### src/rtl/entrada_pkg.sv
// Shared types and constants for the IN-instruction input controller.
package entrada_pkg;

   typedef enum logic [1:0] {
      IDLE    = 2'd0,
      WAIT_SW = 2'd1,
      WAIT_KB = 2'd2,
      RESP    = 2'd3
   } state_t;

   localparam logic [1:0] SRC_NONE = 2'd0;
   localparam logic [1:0] SRC_SW   = 2'd1;
   localparam logic [1:0] SRC_KB   = 2'd2;

   localparam logic [7:0] BREAK_CODE_DEFAULT = 8'hF0;

endpackage

### src/rtl/entrada_controller_kb_fifo.sv
// Synchronous FIFO for keyboard make-codes; a push into a full FIFO only
// succeeds when a pop frees a slot in the same cycle, and flush wins over both.
module kb_fifo #(
   parameter int DEPTH = 8,
   parameter int W     = 8
) (
   input  logic                     clk,
   input  logic                     rst_n,
   input  logic                     push,
   input  logic                     pop,
   input  logic                     flush,
   input  logic [W-1:0]             din,
   output logic [W-1:0]             dout,
   output logic [$clog2(DEPTH):0]   count,
   output logic                     full,
   output logic                     empty
);

   localparam int AW = $clog2(DEPTH);
   localparam logic [AW-1:0] PTR_ONE  = AW'(1);
   localparam logic [AW:0]   CNT_ONE  = (AW+1)'(1);
   localparam logic [AW:0]   CNT_FULL = (AW+1)'(DEPTH);

   logic [W-1:0]  mem_q [DEPTH];
   logic [AW-1:0] wr_ptr_q, wr_ptr_d;
   logic [AW-1:0] rd_ptr_q, rd_ptr_d;
   logic [AW:0]   count_q, count_d;
   logic          push_ok, pop_ok;

   assign full  = (count_q == CNT_FULL);
   assign empty = (count_q == '0);
   assign dout  = mem_q[rd_ptr_q];
   assign count = count_q;

   always_comb begin
      pop_ok   = pop && !flush && !empty;
      push_ok  = push && !flush && (!full || pop_ok);
      wr_ptr_d = wr_ptr_q;
      rd_ptr_d = rd_ptr_q;
      count_d  = count_q;
      if (flush) begin
         wr_ptr_d = '0;
         rd_ptr_d = '0;
         count_d  = '0;
      end else begin
         if (push_ok) wr_ptr_d = wr_ptr_q + PTR_ONE;
         if (pop_ok)  rd_ptr_d = rd_ptr_q + PTR_ONE;
         case ({push_ok, pop_ok})
            2'b10:   count_d = count_q + CNT_ONE;
            2'b01:   count_d = count_q - CNT_ONE;
            default: count_d = count_q;
         endcase
      end
   end

   always_ff @(posedge clk or negedge rst_n) begin
      if (!rst_n) begin
         wr_ptr_q <= '0;
         rd_ptr_q <= '0;
         count_q  <= '0;
      end else begin
         wr_ptr_q <= wr_ptr_d;
         rd_ptr_q <= rd_ptr_d;
         count_q  <= count_d;
      end
   end

   // Storage is left unreset; occupancy alone decides what is readable.
   always_ff @(posedge clk) begin
      if (push_ok) mem_q[wr_ptr_q] <= din;
   end

endmodule

### src/rtl/entrada_controller.sv
// Serves the CPU IN instruction from the switch bank (on a confirm press) or
// from the keyboard make-code FIFO, stalling with busy until a value is ready.
module entrada_controller
   import entrada_pkg::*;
#(
   parameter int         FIFO_DEPTH = 8,
   parameter int         SW_W       = 14,
   parameter logic [7:0] BREAK_CODE = BREAK_CODE_DEFAULT
) (
   input  logic                          clk,
   input  logic                          rst_n,
   input  logic                          req,
   input  logic [1:0]                    req_src,
   input  logic [SW_W-1:0]               sw_value,
   input  logic                          sw_confirm,
   input  logic [7:0]                    kb_data,
   input  logic                          kb_valid,
   input  logic                          flush,
   output logic [31:0]                   rd_data,
   output logic                          rd_valid,
   output logic                          busy,
   output logic [$clog2(FIFO_DEPTH):0]   fifo_count,
   output logic                          overflow
);

   state_t      state_q, state_d;
   logic [31:0] rd_data_q, rd_data_d;
   logic        rd_valid_q, rd_valid_d;
   logic        confirm_prev_q;
   logic        break_pending_q, break_pending_d;
   logic        overflow_q, overflow_d;
   logic        kb_push, kb_pop;
   logic        fifo_full, fifo_empty;
   logic [7:0]  fifo_dout;

   kb_fifo #(
      .DEPTH (FIFO_DEPTH),
      .W     (8)
   ) u_kb_fifo (
      .clk   (clk),
      .rst_n (rst_n),
      .push  (kb_push),
      .pop   (kb_pop),
      .flush (flush),
      .din   (kb_data),
      .dout  (fifo_dout),
      .count (fifo_count),
      .full  (fifo_full),
      .empty (fifo_empty)
   );

   // A break prefix swallows itself and the key code that follows it.
   always_comb begin
      break_pending_d = break_pending_q;
      kb_push         = 1'b0;
      if (flush) begin
         break_pending_d = 1'b0;
      end else if (kb_valid) begin
         if (kb_data == BREAK_CODE)  break_pending_d = 1'b1;
         else if (break_pending_q)   break_pending_d = 1'b0;
         else                        kb_push         = 1'b1;
      end
   end

   assign kb_pop     = (state_q == WAIT_KB) && !fifo_empty && !flush;
   assign overflow_d = flush ? 1'b0 : (overflow_q | (kb_push & fifo_full & ~kb_pop));

   always_comb begin
      state_d   = state_q;
      rd_data_d = rd_data_q;
      case (state_q)
         IDLE: begin
            if (req) begin
               case (req_src)
                  SRC_SW:   state_d = WAIT_SW;
                  SRC_KB:   state_d = WAIT_KB;
                  SRC_NONE: begin state_d = RESP; rd_data_d = '0; end
                  default:  begin state_d = RESP; rd_data_d = '0; end
               endcase
            end
         end
         WAIT_SW: begin
            if (sw_confirm && !confirm_prev_q) begin
               rd_data_d = {{(32-SW_W){1'b0}}, sw_value};
               state_d   = RESP;
            end
         end
         WAIT_KB: begin
            if (kb_pop) begin
               rd_data_d = {24'd0, fifo_dout};
               state_d   = RESP;
            end
         end
         RESP:    state_d = IDLE;
         default: state_d = IDLE;
      endcase
      rd_valid_d = (state_d == RESP);
   end

   // confirm_prev resets high so a button held through reset must be released first.
   always_ff @(posedge clk or negedge rst_n) begin
      if (!rst_n) begin
         state_q         <= IDLE;
         rd_data_q       <= '0;
         rd_valid_q      <= 1'b0;
         confirm_prev_q  <= 1'b1;
         break_pending_q <= 1'b0;
         overflow_q      <= 1'b0;
      end else begin
         state_q         <= state_d;
         rd_data_q       <= rd_data_d;
         rd_valid_q      <= rd_valid_d;
         confirm_prev_q  <= sw_confirm;
         break_pending_q <= break_pending_d;
         overflow_q      <= overflow_d;
      end
   end

   assign busy     = ((state_q == IDLE) && req) || (state_q == WAIT_SW) || (state_q == WAIT_KB);
   assign rd_data  = rd_data_q;
   assign rd_valid = rd_valid_q;
   assign overflow = overflow_q;

endmodule

### config.mk
export PLATFORM = ihp-sg13g2
export DESIGN_NAME = entrada_controller
export DESIGN_NICKNAME = d
export VERILOG_FILES = /design/src/rtl/entrada_pkg.sv /design/src/rtl/entrada_controller_kb_fifo.sv /design/src/rtl/entrada_controller.sv
export SDC_FILE = /design/constraint.sdc
export NUM_CORES = 1
export LEC_CHECK = 0
export ABC_AREA = 1
export BUFFER_PORTS_ARGS = -buffer_cell sg13g2_buf_2
export CORE_UTILIZATION = 37
export CTS_CLUSTER_SIZE = 5
export DETAILED_ROUTE_END_ITERATION = 12
export HOLD_SLACK_MARGIN = 0.12
export SKIP_CTS_REPAIR_TIMING = 1
export SKIP_LAST_GASP = 1
export SLEW_MARGIN = 15
export SYNTH_ARGS = -nofsm -noshare
export SYNTH_HDL_FRONTEND = slang
export SYNTH_SLANG_ARGS = --single-unit
### constraint.sdc
create_clock -name clk -period 1.9 [get_ports clk]
set_input_delay 0.38 -clock clk [delete_from_list [all_inputs] [get_ports clk]]
set_output_delay 0.38 -clock clk [all_outputs]
set_load 0.02 [all_outputs]
# Word level (Yosys, flattened, before mapping)
# Memories as Yosys holds them, arrays and structs flattened.
# Cells that the tools add are included.
# W data, S select, Z words.
[classes]
bitwise_logic = 4
reduce_logical = 24
muxes = 26
n_addsub = 4
eq_ne = 14
[ops]
columns = ["cell", "n"]
rows = [
  ["$mux W32", 4],
  ["$pmux W32 S3", 1],
  ["$mux W3", 4],
  ["$eq A2 B2 Y1 const B", 5],
  ["$mux W1", 10],
  ["$eq A8 B8 Y1 const B", 1],
  ["$logic_and A1 B1 Y1", 8],
  ["$ne A2 B2 Y1 const B", 4],
  ["$pmux W2 S4", 1],
  ["$pmux W4 S2", 1],
  ["$add A3 B1 Y3 const B", 2],
  ["$eq A2 B1 Y1 const B", 3],
  ["$mux W2", 3],
  ["$reduce_bool A2 Y1", 3],
  ["$reduce_bool A3 Y1", 2],
  ["$reduce_and A5 Y1", 1],
  ["$add A4 B1 Y4 const B", 1],
  ["$eq A4 B4 Y1 const B", 1],
  ["$logic_not A1 Y1", 4],
  ["$logic_not A4 Y1", 1],
  ["$mux W4", 1],
  ["$pmux W2 S2", 1],
  ["$sub A4 B1 Y4 const B", 1],
  ["$logic_or A1 B1 Y1", 3],
  ["5 further kinds", 6],
]
[word_totals]
elab_cells = 82
register_bits = 48
ramBits = 64
output_inout_bits = 39
inputBits = 30
n_memories = 1
[memory_table]
columns = ["name", "depth", "word_bits", "read_ports", "rd_clocked_by_memory_dff", "wr", "line", "source"]
rows = [
  ["u_kb_fifo.mem_q", 8, 8, 1, 0, 1, "entrada_controller_kb_fifo.sv:24", "logic [W-1:0] mem_q [DEPTH];"],
]

# Depth between registers and ports, before layout
# Gate-level depths: netlist of run 1.
[depth]
depth_word = 11
mapped_depth = 14
depth_no_buf = 14

# Modules after synthesis
# A second synthesis of run 1 with hierarchy kept.
[hier_totals]
cells_unflattened = 550
hier_area_um2 = 8560.1
[by_module_without_submodules]
columns = ["mod", "n_inst", "area_per_inst_um2", "seq_area_each_um2", "cells_each"]
rows = [
  ["kb_fifo", 1, 6448.1, 3625.2, 397],
  ["entrada_controller", 1, 2112.0, 979.8, 153],
]

# Least setup slack after synthesis of run 1
# OpenSTA, ideal clock, no wires.
[synth_timing]
kind = "in2reg"
from = "input flush"
to = "memory u_kb_fifo.mem_q[0][0]"
setup_ps = 126
arrival_time_ps = 1348
path_stages = 11
required_ps = 1774
n_path_buf = 2
setup_slack_ps = 425
path_cell_list = "buf_4 inv_4 nand2_1 nor2_1 nand2_1 inv_1 nand2_2 nor4_2 buf_8 nand2_1 o21ai_1"
[synth_via]
elab_chain_len = 8
elab_cells_between_ends = 10
classes_between = "mux: 3; reduce/logical: 7"
[synth_rtl]
columns = ["element", "line", "source"]
rows = [
  ["from (decl)", "entrada_controller.sv:18", "input logic flush,"],
  ["$logic_not A1 Y1", "entrada_controller_kb_fifo.sv:36, entrada_controller_kb_fifo.sv:37, entrada_controller.sv:65", ""],
  ["$logic_and A1 B1 Y1", "entrada_controller.sv:65", "assign kb_pop = (state_q == WAIT_KB) && !fifo_empty && !flush;"],
  ["$logic_and A1 B1 Y1 (2 in a row)", "entrada_controller_kb_fifo.sv:36", "pop_ok = pop && !flush && !empty;"],
  ["$logic_or A1 B1 Y1", "entrada_controller_kb_fifo.sv:37", "push_ok = push && !flush && (!full || pop_ok);"],
  ["$logic_and A1 B1 Y1 *", "entrada_controller_kb_fifo.sv:37", ""],
  ["$mux W1 *", "entrada_controller_kb_fifo.sv:70", "if (push_ok) mem_q[wr_ptr_q] <= din;"],
  ["$mux W1 (implied by the code) *", "entrada_controller_kb_fifo.sv:70", ""],
  ["to (decl)", "entrada_controller_kb_fifo.sv:24", ""],
]
# Every way passes the cells marked *; elsewhere a longest branch is shown, timed or not.

# Worst setup path after layout of run 1
[layout_timing]
from = "register u_kb_fifo.count_q[2] (netlist: u_kb_fifo.count[2])"
to = "memory u_kb_fifo.mem_q[2][6]"
[layout_via]
elab_chain_len = 10
elab_cells_between_ends = 12
classes_between = "eq/ne: 1; mux: 2; reduce/logical: 9"
[layout_rtl]
columns = ["element", "line", "source"]
rows = [
  ["from (decl)", "entrada_controller_kb_fifo.sv:27", "logic [AW:0] count_q, count_d;"],
  ["from (signal assigned)", "entrada_controller_kb_fifo.sv:64", "count_q <= count_d;"],
  ["$logic_not A4 Y1", "entrada_controller_kb_fifo.sv:31", "assign empty = (count_q == '0);"],
  ["$logic_not A1 Y1", "entrada_controller_kb_fifo.sv:36, entrada_controller.sv:65", ""],
  ["$logic_and A1 B1 Y1 (2 in a row)", "entrada_controller.sv:65", ""],
  ["$logic_and A1 B1 Y1 (2 in a row)", "entrada_controller_kb_fifo.sv:36", ""],
  ["$logic_or A1 B1 Y1 *", "entrada_controller_kb_fifo.sv:37", ""],
  ["$logic_and A1 B1 Y1 *", "entrada_controller_kb_fifo.sv:37", ""],
  ["$mux W1 *", "entrada_controller_kb_fifo.sv:70", ""],
  ["$mux W1 (implied by the code) *", "entrada_controller_kb_fifo.sv:70", ""],
]
# Marks and branches as above.

==> impl_metrics.py, run 1 <==
metrics = {
    "status": {
        "status": "complete, but fails checks",
        "violations": "fanout limit",
    },
    "global_route": {
        "grt_pass1_wl_um": 26000,
        "antenna_found_initial": 0,
        "grt_pass1_vias": 3924,
        "overflow": 0,
        "grt_max_degree": 17,
        "grt_util_all_layers_pct": 6.68,
    },
    "clocking": {
        "cts-root-buf": "buf_8",
        "path_clk_slew_ns": 0.03,
        "cts_sinks": 94,
        "cts_buffers": 17,
        "insertion_delay_ns": 0.30,
        "tritoncts": "done",
        "clockBufferDepth": 2,
        "htreeDepth": 4,
    },
    "layout": {
        "n_fill_cell": 1329,
        "final_cells": 681,
        "antennaDiodeCount": 0,
        "syn2layout_area_growth_pct": 20.7,
        "drive_gt1_share_pct": 14.0,
        "fin_nets": 711,
    },
    "run": {
        "drv_cap": 0,
    },
    "power_and_ir_drop": {
        "comb_power_share_pct": 14.9,
        "ir_worst_vdd_uv": 9980,
        "switching_power_w": 0.00125,
        "seq_power_share_pct": 53.9,
        "leakage_nw": 798,
        "p_int_w": 0.00467,
        "p_sw_share_pct": 21.1,
        "clockPowerShare_pct": 31.2,
        "p_per_area_nw_per_um2": 589,
    },
    "yosys": {
        "synthDistinctLibCells": 29,
        "synth_seq_cells": 94,
        "synthTopCellsByArea": "dfrbpq_1, o21ai_1, nand2_1",
        "synth_area_leader_cell": "dfrbpq_1",
        "yosysSeqAreaShare_pct": 55.3,
        "synth.most_common_cell": "nand2_1",
        "synth_flop_cell": "dfrbpq_1",
        "synth_commonest_cells": "nand2_1, dfrbpq_1, o21ai_1",
        "synthesis.area_um2": 8320,
        "ys_warn_count": 1,
        "syn_area_per_cell_um2": 15.7,
        "synthCells": 531,
        "synth_top_area_share_pct": 55.3,
    },
    "detailed_routing": {
        "drc": 0,
        "first_iter_violations": 156,
        "routedWlPerCell_um": 23.9,
        "vias": 3809,
        "drt-metal2-wl_um": 9250,
        "top_layer": "Metal4",
        "wl_um": 16300,
        "wl_metal4_um": 434,
        "drtAntennaViolNets": 0,
        "via_per_inst": 5.59,
        "firstDrtPassIters": 4,
        "wl_metal3_um": 6600,
    },
    "critical_path": {
        "critPathKind": "register to register",
        "crit_path_end_kind": "register",
        "cp_max_fo": 8,
        "required_ns": 2.06,
        "arrival_ns": 1.70,
        "reg2reg_slack_ns": 0.36,
        "start_kind": "register",
        "crit_path_cell_trace": "nor2_1, a21oi_2, nand2_2, nand4_1, nand2_2, inv_4, nand4_1, buf_1, buf_1, nand2_1, o21ai_1",
        "critPathSlowestCell": "dfrbpq_1",
        "slowest_delay_ns": 0.20,
    },
    "floorplanning": {
        "core-area_um2": 22000,
        "nWellTaps": 0,
        "dieHeight_um": 185,
        "fp.dieArea_um2": 34200,
        "ios": 69,
        "initial_core_util_pct": 37.8,
        "fp-row-count": 39,
        "die_x_um": 185,
    },
    "timing": {
        "final_max_slew_viol_count": 0,
        "fmax_ghz": 0.650,
        "relSlewSlack_pct": 88.4,
        "tns_ns": 0,
        "hold_viol": 0,
        "fin_skew_ns": 0.00741,
        "drv_fanout": 1,
        "post-route-period-util_pct": 81.0,
        "rsz0062_at_grt": "no",
        "timing.final.crit_period_ns": 1.54,
        "tightest_slew_ns": 0.291,
        "final-setup-viol-count": 0,
    },
    "placed_design": {
        "io_buffer_count": 50,
        "placedCellCount": 662,
        "gp_congestion": 0.457,
        "hpwl_um": 13000,
    },
    "hold_path": {
        "hold_path.class": "input pin to register",
    },
}
final timing paths:
| kind | start | endpoint | cells after the start |
|---|---|---|---|
| setup / recovery | u_kb_fifo.count[2] | u_kb_fifo.mem_q[2][6] | 11 |
| hold / removal | sw_confirm | confirm_prev_q | 2 |
| setup reg to reg | u_kb_fifo.count[2] | u_kb_fifo.mem_q[2][6] | 11 |
| hold reg to reg | u_kb_fifo.mem_q[5][6] | u_kb_fifo.mem_q[5][6] | 2 |
| max in group asynchronous | rst_n | u_kb_fifo.rd_ptr_q[1] | 2 |
| min in group asynchronous | rst_n | u_kb_fifo.rd_ptr_q[2] | 1 |
layout by cell type (no fill, tap or decap):
cell type  netlist  routed
nand2_1        104     104
dfrbpq_1        94      94
o21ai_1         88      88
tiehi            1      64
buf_2           10      53
inv_1           39      41
nand3_1         40      40
buf_1           26      39
a21oi_1         33      33
nand2b_1        22      22
tielo            1      18
buf_16           0      16
nor2_1          13      13
a22oi_1         13      13
nand2_2          9       9
and2_1           6       6
inv_4            4       4
nor2_2           4       4
nand4_1          4       4
inv_2            4       4
nand3b_1         2       2
nor3_1           2       2
a21oi_2          1       1
and3_1           1       1
nor4_2           1       1
nor3_2           1       1
xor2_1           1       1
or2_1            1       1
buf_8            3       1
buf_4            3       1
area by class of cell:
class                           count  area (µm²)  area share [%]
Clock buffer                       17         749            7.46
Inverter                           47         285            2.84
Tie cell                           82         595            5.92
Timing Repair Buffer               93         778            7.75
Multi-Input combinational cell    346        3020            30.1
Sequential cell                    94        4600            45.8
Clock inverter                      2        10.9           0.108
state kept, by name, summed over array words and instances, names as in the netlist, 2 cells and up:
name	flops
u_kb_fifo.wr_ptr_q	3
rd_data	14
u_kb_fifo.mem_q	64
u_kb_fifo.count	4
state_q	2
u_kb_fifo.rd_ptr_q	3
power groups by stage:
stage | clock network (W) | registers, W | logic [W]
finish | 0.00185 | 0.00319 | 0.000881
global route | 0.00194 | 0.00321 | 0.000998
CTS | 0.00187 | 0.00319 | 0.000893
detailed placement | 0 | 0.00322 | 0.000888
global placement | 0 | 0.00321 | 0.000868
floorplan | 0 | 0.00328 | 0.000496
cell families after synthesis:
| family | Yosys count | synth area share, % |
|---|---|---|
| flops | 94 | 55.3 |
| compound gates | 135 | 15.1 |
| xor+xnor | 1 | 0.174 |
| buf+inv | 89 | 8.16 |
| simple gates | 210 | 21.1 |
| other cells | 2 | 0.174 |
per-stage QoR:
step / util [%] / hold slack (ns) / worst slack, ns / area, µm² / power, W
2_1_floorplan: - / 0.265 / 0.425 / 8900 / 0.00377
3_3_place_gp: 42.2 / 0.278 / 0.232 / 9290 / 0.00408
3_5_place_dp: 42.2 / 0.281 / 0.149 / 9290 / 0.00410
4_1_cts: 45.7 / 0.173 / 0.372 / 10000 / 0.00596
5_1_grt: 45.7 / 0.161 / 0.192 / 10000 / 0.00615
6_report: 45.7 / 0.197 / 0.361 / 10000 / 0.00592
critical path, delay by kind of cell, from the launching register on:
kind / cells / cell delay (ns)
compound gates: 2 / 0.16
flops: 1 / 0.20
simple gates: 6 / 0.65
buf+inv: 3 / 0.40
metal layers:
layer,global-route usage (%),vias up
Metal5,0,-
Metal4,0,0
Metal3,9.84,65
Metal2,17.7,1715
Metal1,-,2029
(Power assumes the default switching activity.)
==> inputs of run 2 (changes only) <==
--- a/config.mk
+++ b/config.mk
@@ -5,7 +5,7 @@
 export SDC_FILE = /design/constraint.sdc
 export NUM_CORES = 1
 export LEC_CHECK = 0
-export ABC_AREA = 1
+export ABC_AREA = 0
 export BUFFER_PORTS_ARGS = -buffer_cell sg13g2_buf_2
 export CORE_UTILIZATION = 37
 export CTS_CLUSTER_SIZE = 5
==> constraint.sdc (replaced) <==
create_clock -name clk -period 1.6 [get_ports clk]
set_input_delay 0.32 -clock clk [delete_from_list [all_inputs] [get_ports clk]]
set_output_delay 0.32 -clock clk [all_outputs]
set_load 0.02 [all_outputs]
==> impl_metrics.py, run 2 <==
metrics = {
    "status": {
        "status": "complete, but fails checks",
        "violations": "fanout limit",
    },
    "layout": {
        "drive_gt1_share_pct": 18.8,
        "regMostFlops": "u_kb_fifo.mem_q",
        "final_common_cell": "mux2_1",
        "syn2layout_area_growth_pct": 18.5,
        "mostFrequentLayoutCells": "mux2_1, dfrbpq_1, tiehi",
        "antennaDiodeCount": 0,
        "final_cells": 527,
        "fin_nets": 557,
        "largest_reg_flops": 64,
    },
    "floorplanning": {
        "fp-row-count": 40,
        "ios": 69,
        "core-area_um2": 23100,
        "dieHeight_um": 188,
        "initial_core_util_pct": 37.7,
        "die_x_um": 188,
        "fp.dieArea_um2": 35500,
        "nWellTaps": 0,
    },
    "global_route": {
        "overflow": 0,
        "grt_util_all_layers_pct": 5.63,
        "grt_max_degree": 17,
        "grt_pass1_vias": 3255,
        "antenna_found_initial": 0,
        "grt_pass1_wl_um": 22700,
    },
    "clocking": {
        "cts-root-buf": "buf_8",
        "cts_sinks": 94,
        "path_clk_slew_ns": 0.03,
        "cts_buffers": 17,
        "insertion_delay_ns": 0.30,
        "htreeDepth": 4,
        "tritoncts": "done",
        "clockBufferDepth": 2,
    },
    "timing": {
        "timing.final.crit_period_ns": 1.40,
        "fmax_ghz": 0.712,
        "rsz0062_at_grt": "no",
        "hold_viol": 0,
        "drv_fanout": 1,
        "post-route-period-util_pct": 87.8,
        "final-setup-viol-count": 0,
        "setup_slack_ns": 0.195,
        "fin_skew_ns": 0.00938,
        "holdWs_ns": 0.147,
        "relSlewSlack_pct": 88.8,
        "final_max_slew_viol_count": 0,
        "tightest_slew_ns": 0.281,
    },
    "detailed_routing": {
        "vias": 2993,
        "drc": 0,
        "first_iter_violations": 109,
        "wl_um": 14500,
        "drtAntennaViolNets": 0,
        "firstDrtPassIters": 4,
        "via_per_inst": 5.68,
        "routedWlPerCell_um": 27.6,
    },
    "power_and_ir_drop": {
        "comb_power_share_pct": 18.5,
        "leakage_nw": 871,
        "switching_power_w": 0.00154,
        "power_w": 0.00747,
        "seq_power_share_pct": 51.9,
        "p_int_w": 0.00593,
        "p_per_area_nw_per_um2": 724,
        "clockPowerShare_pct": 29.6,
        "ir_worst_vdd_uv": 7400,
        "p_sw_share_pct": 20.6,
    },
    "critical_path": {
        "start_kind": "register",
        "critPathKind": "register to register",
        "arrival_ns": 1.57,
        "crit_path_end_kind": "register",
        "cp_max_fo": 8,
        "required_ns": 1.77,
    },
    "placed_design": {
        "placedCellCount": 507,
        "dp_slack_ns": -0.122,
        "hpwl_um": 11100,
        "gp_congestion": 0.563,
        "io_buffer_count": 50,
    },
    "yosys": {
        "synth_seq_cells": 94,
        "synthesis.area_um2": 8700,
        "syn_area_per_cell_um2": 22.4,
        "synthTopCellsByArea": "dfrbpq_1, mux2_1, mux4_1",
        "synth_top_area_share_pct": 52.9,
        "synth.most_common_cell": "mux2_1",
        "yosysSeqAreaShare_pct": 52.9,
        "synth_commonest_cells": "mux2_1, dfrbpq_1, buf_1",
        "synth_area_leader_cell": "dfrbpq_1",
        "synthCells": 389,
        "synth_flop_cell": "dfrbpq_1",
        "ys_warn_count": 1,
        "synthDistinctLibCells": 38,
    },
    "run": {
        "drv_cap": 0,
    },
    "hold_path": {
        "hold_path.class": "input pin to register",
    },
}
[run 2: logic make-up after synthesis]
kind of cell / share of synthesized area [%]
flops: 52.9
xor+xnor: 0.834
mux: 25.9
simple gates: 7.21
compound gates: 3.73
buf+inv: 9.24
other cells: 0.167
[run 2: cell type report]
class / count / area (µm²)
fill: 1300 / 12800
sequential: 94 / 4600
multi-input combinational: 212 / 3290
timing repair buffer: 96 / 938
clock buffer: 17 / 749
tie: 82 / 595
inverter: 24 / 131
clock inverter: 2 / 10.9
[run 2: critical path, stage by stage, from the launching register on]
cell,delay [ns]
dfrbpq_1,0.26
nor3_2,0.11
nand3_1,0.07
nand3_1,0.26
nor3_2,0.20
buf_2,0.19
mux2_1,0.19
[run 2: metrics by stage]
step	instance area [µm²]	TNS [ns]	util (%)
6_report	10300	0	44.7
5_1_grt	10300	0	44.7
4_1_cts	10300	0	44.6
3_5_place_dp	9520	-1.88	41.3
3_3_place_gp	9520	-0.731	41.3
2_1_floorplan	9280	0	-
[run 2: path summary, 6_finish.rpt]
kind	slack [ns]	depth (start not counted)	startpoint	endpoint
min in group asynchronous	0.24	1	rst_n	rd_data[0]
worst min register to register	0.29	2	overflow	overflow
worst max-delay path	0.20	6	u_kb_fifo.count[1]	u_kb_fifo.mem_q[3][5]
worst max register to register	0.20	6	u_kb_fifo.count[1]	u_kb_fifo.mem_q[3][5]
worst min-delay path	0.15	2	sw_confirm	confirm_prev_q
max in group asynchronous	1.07	2	rst_n	rd_data[13]
[run 2: power groups by stage]
stage	sequential, W	combinational (W)	clock (W)
after floorplan	0.00395	0.00103	0
after global placement	0.00389	0.00137	0
after detailed placement	0.00390	0.00138	0
after CTS	0.00388	0.00139	0.00224
after global routing	0.00391	0.00152	0.00232
final	0.00387	0.00138	0.00221
[run 2: per-layer routing]
layer	wire, µm	vias to the layer above	GRT usage [%]
Metal4	118	0	0
Metal2	7280	1359	13.0
Metal5	0	-	0
Metal1	-	1609	-
Metal3	7130	25	9.81
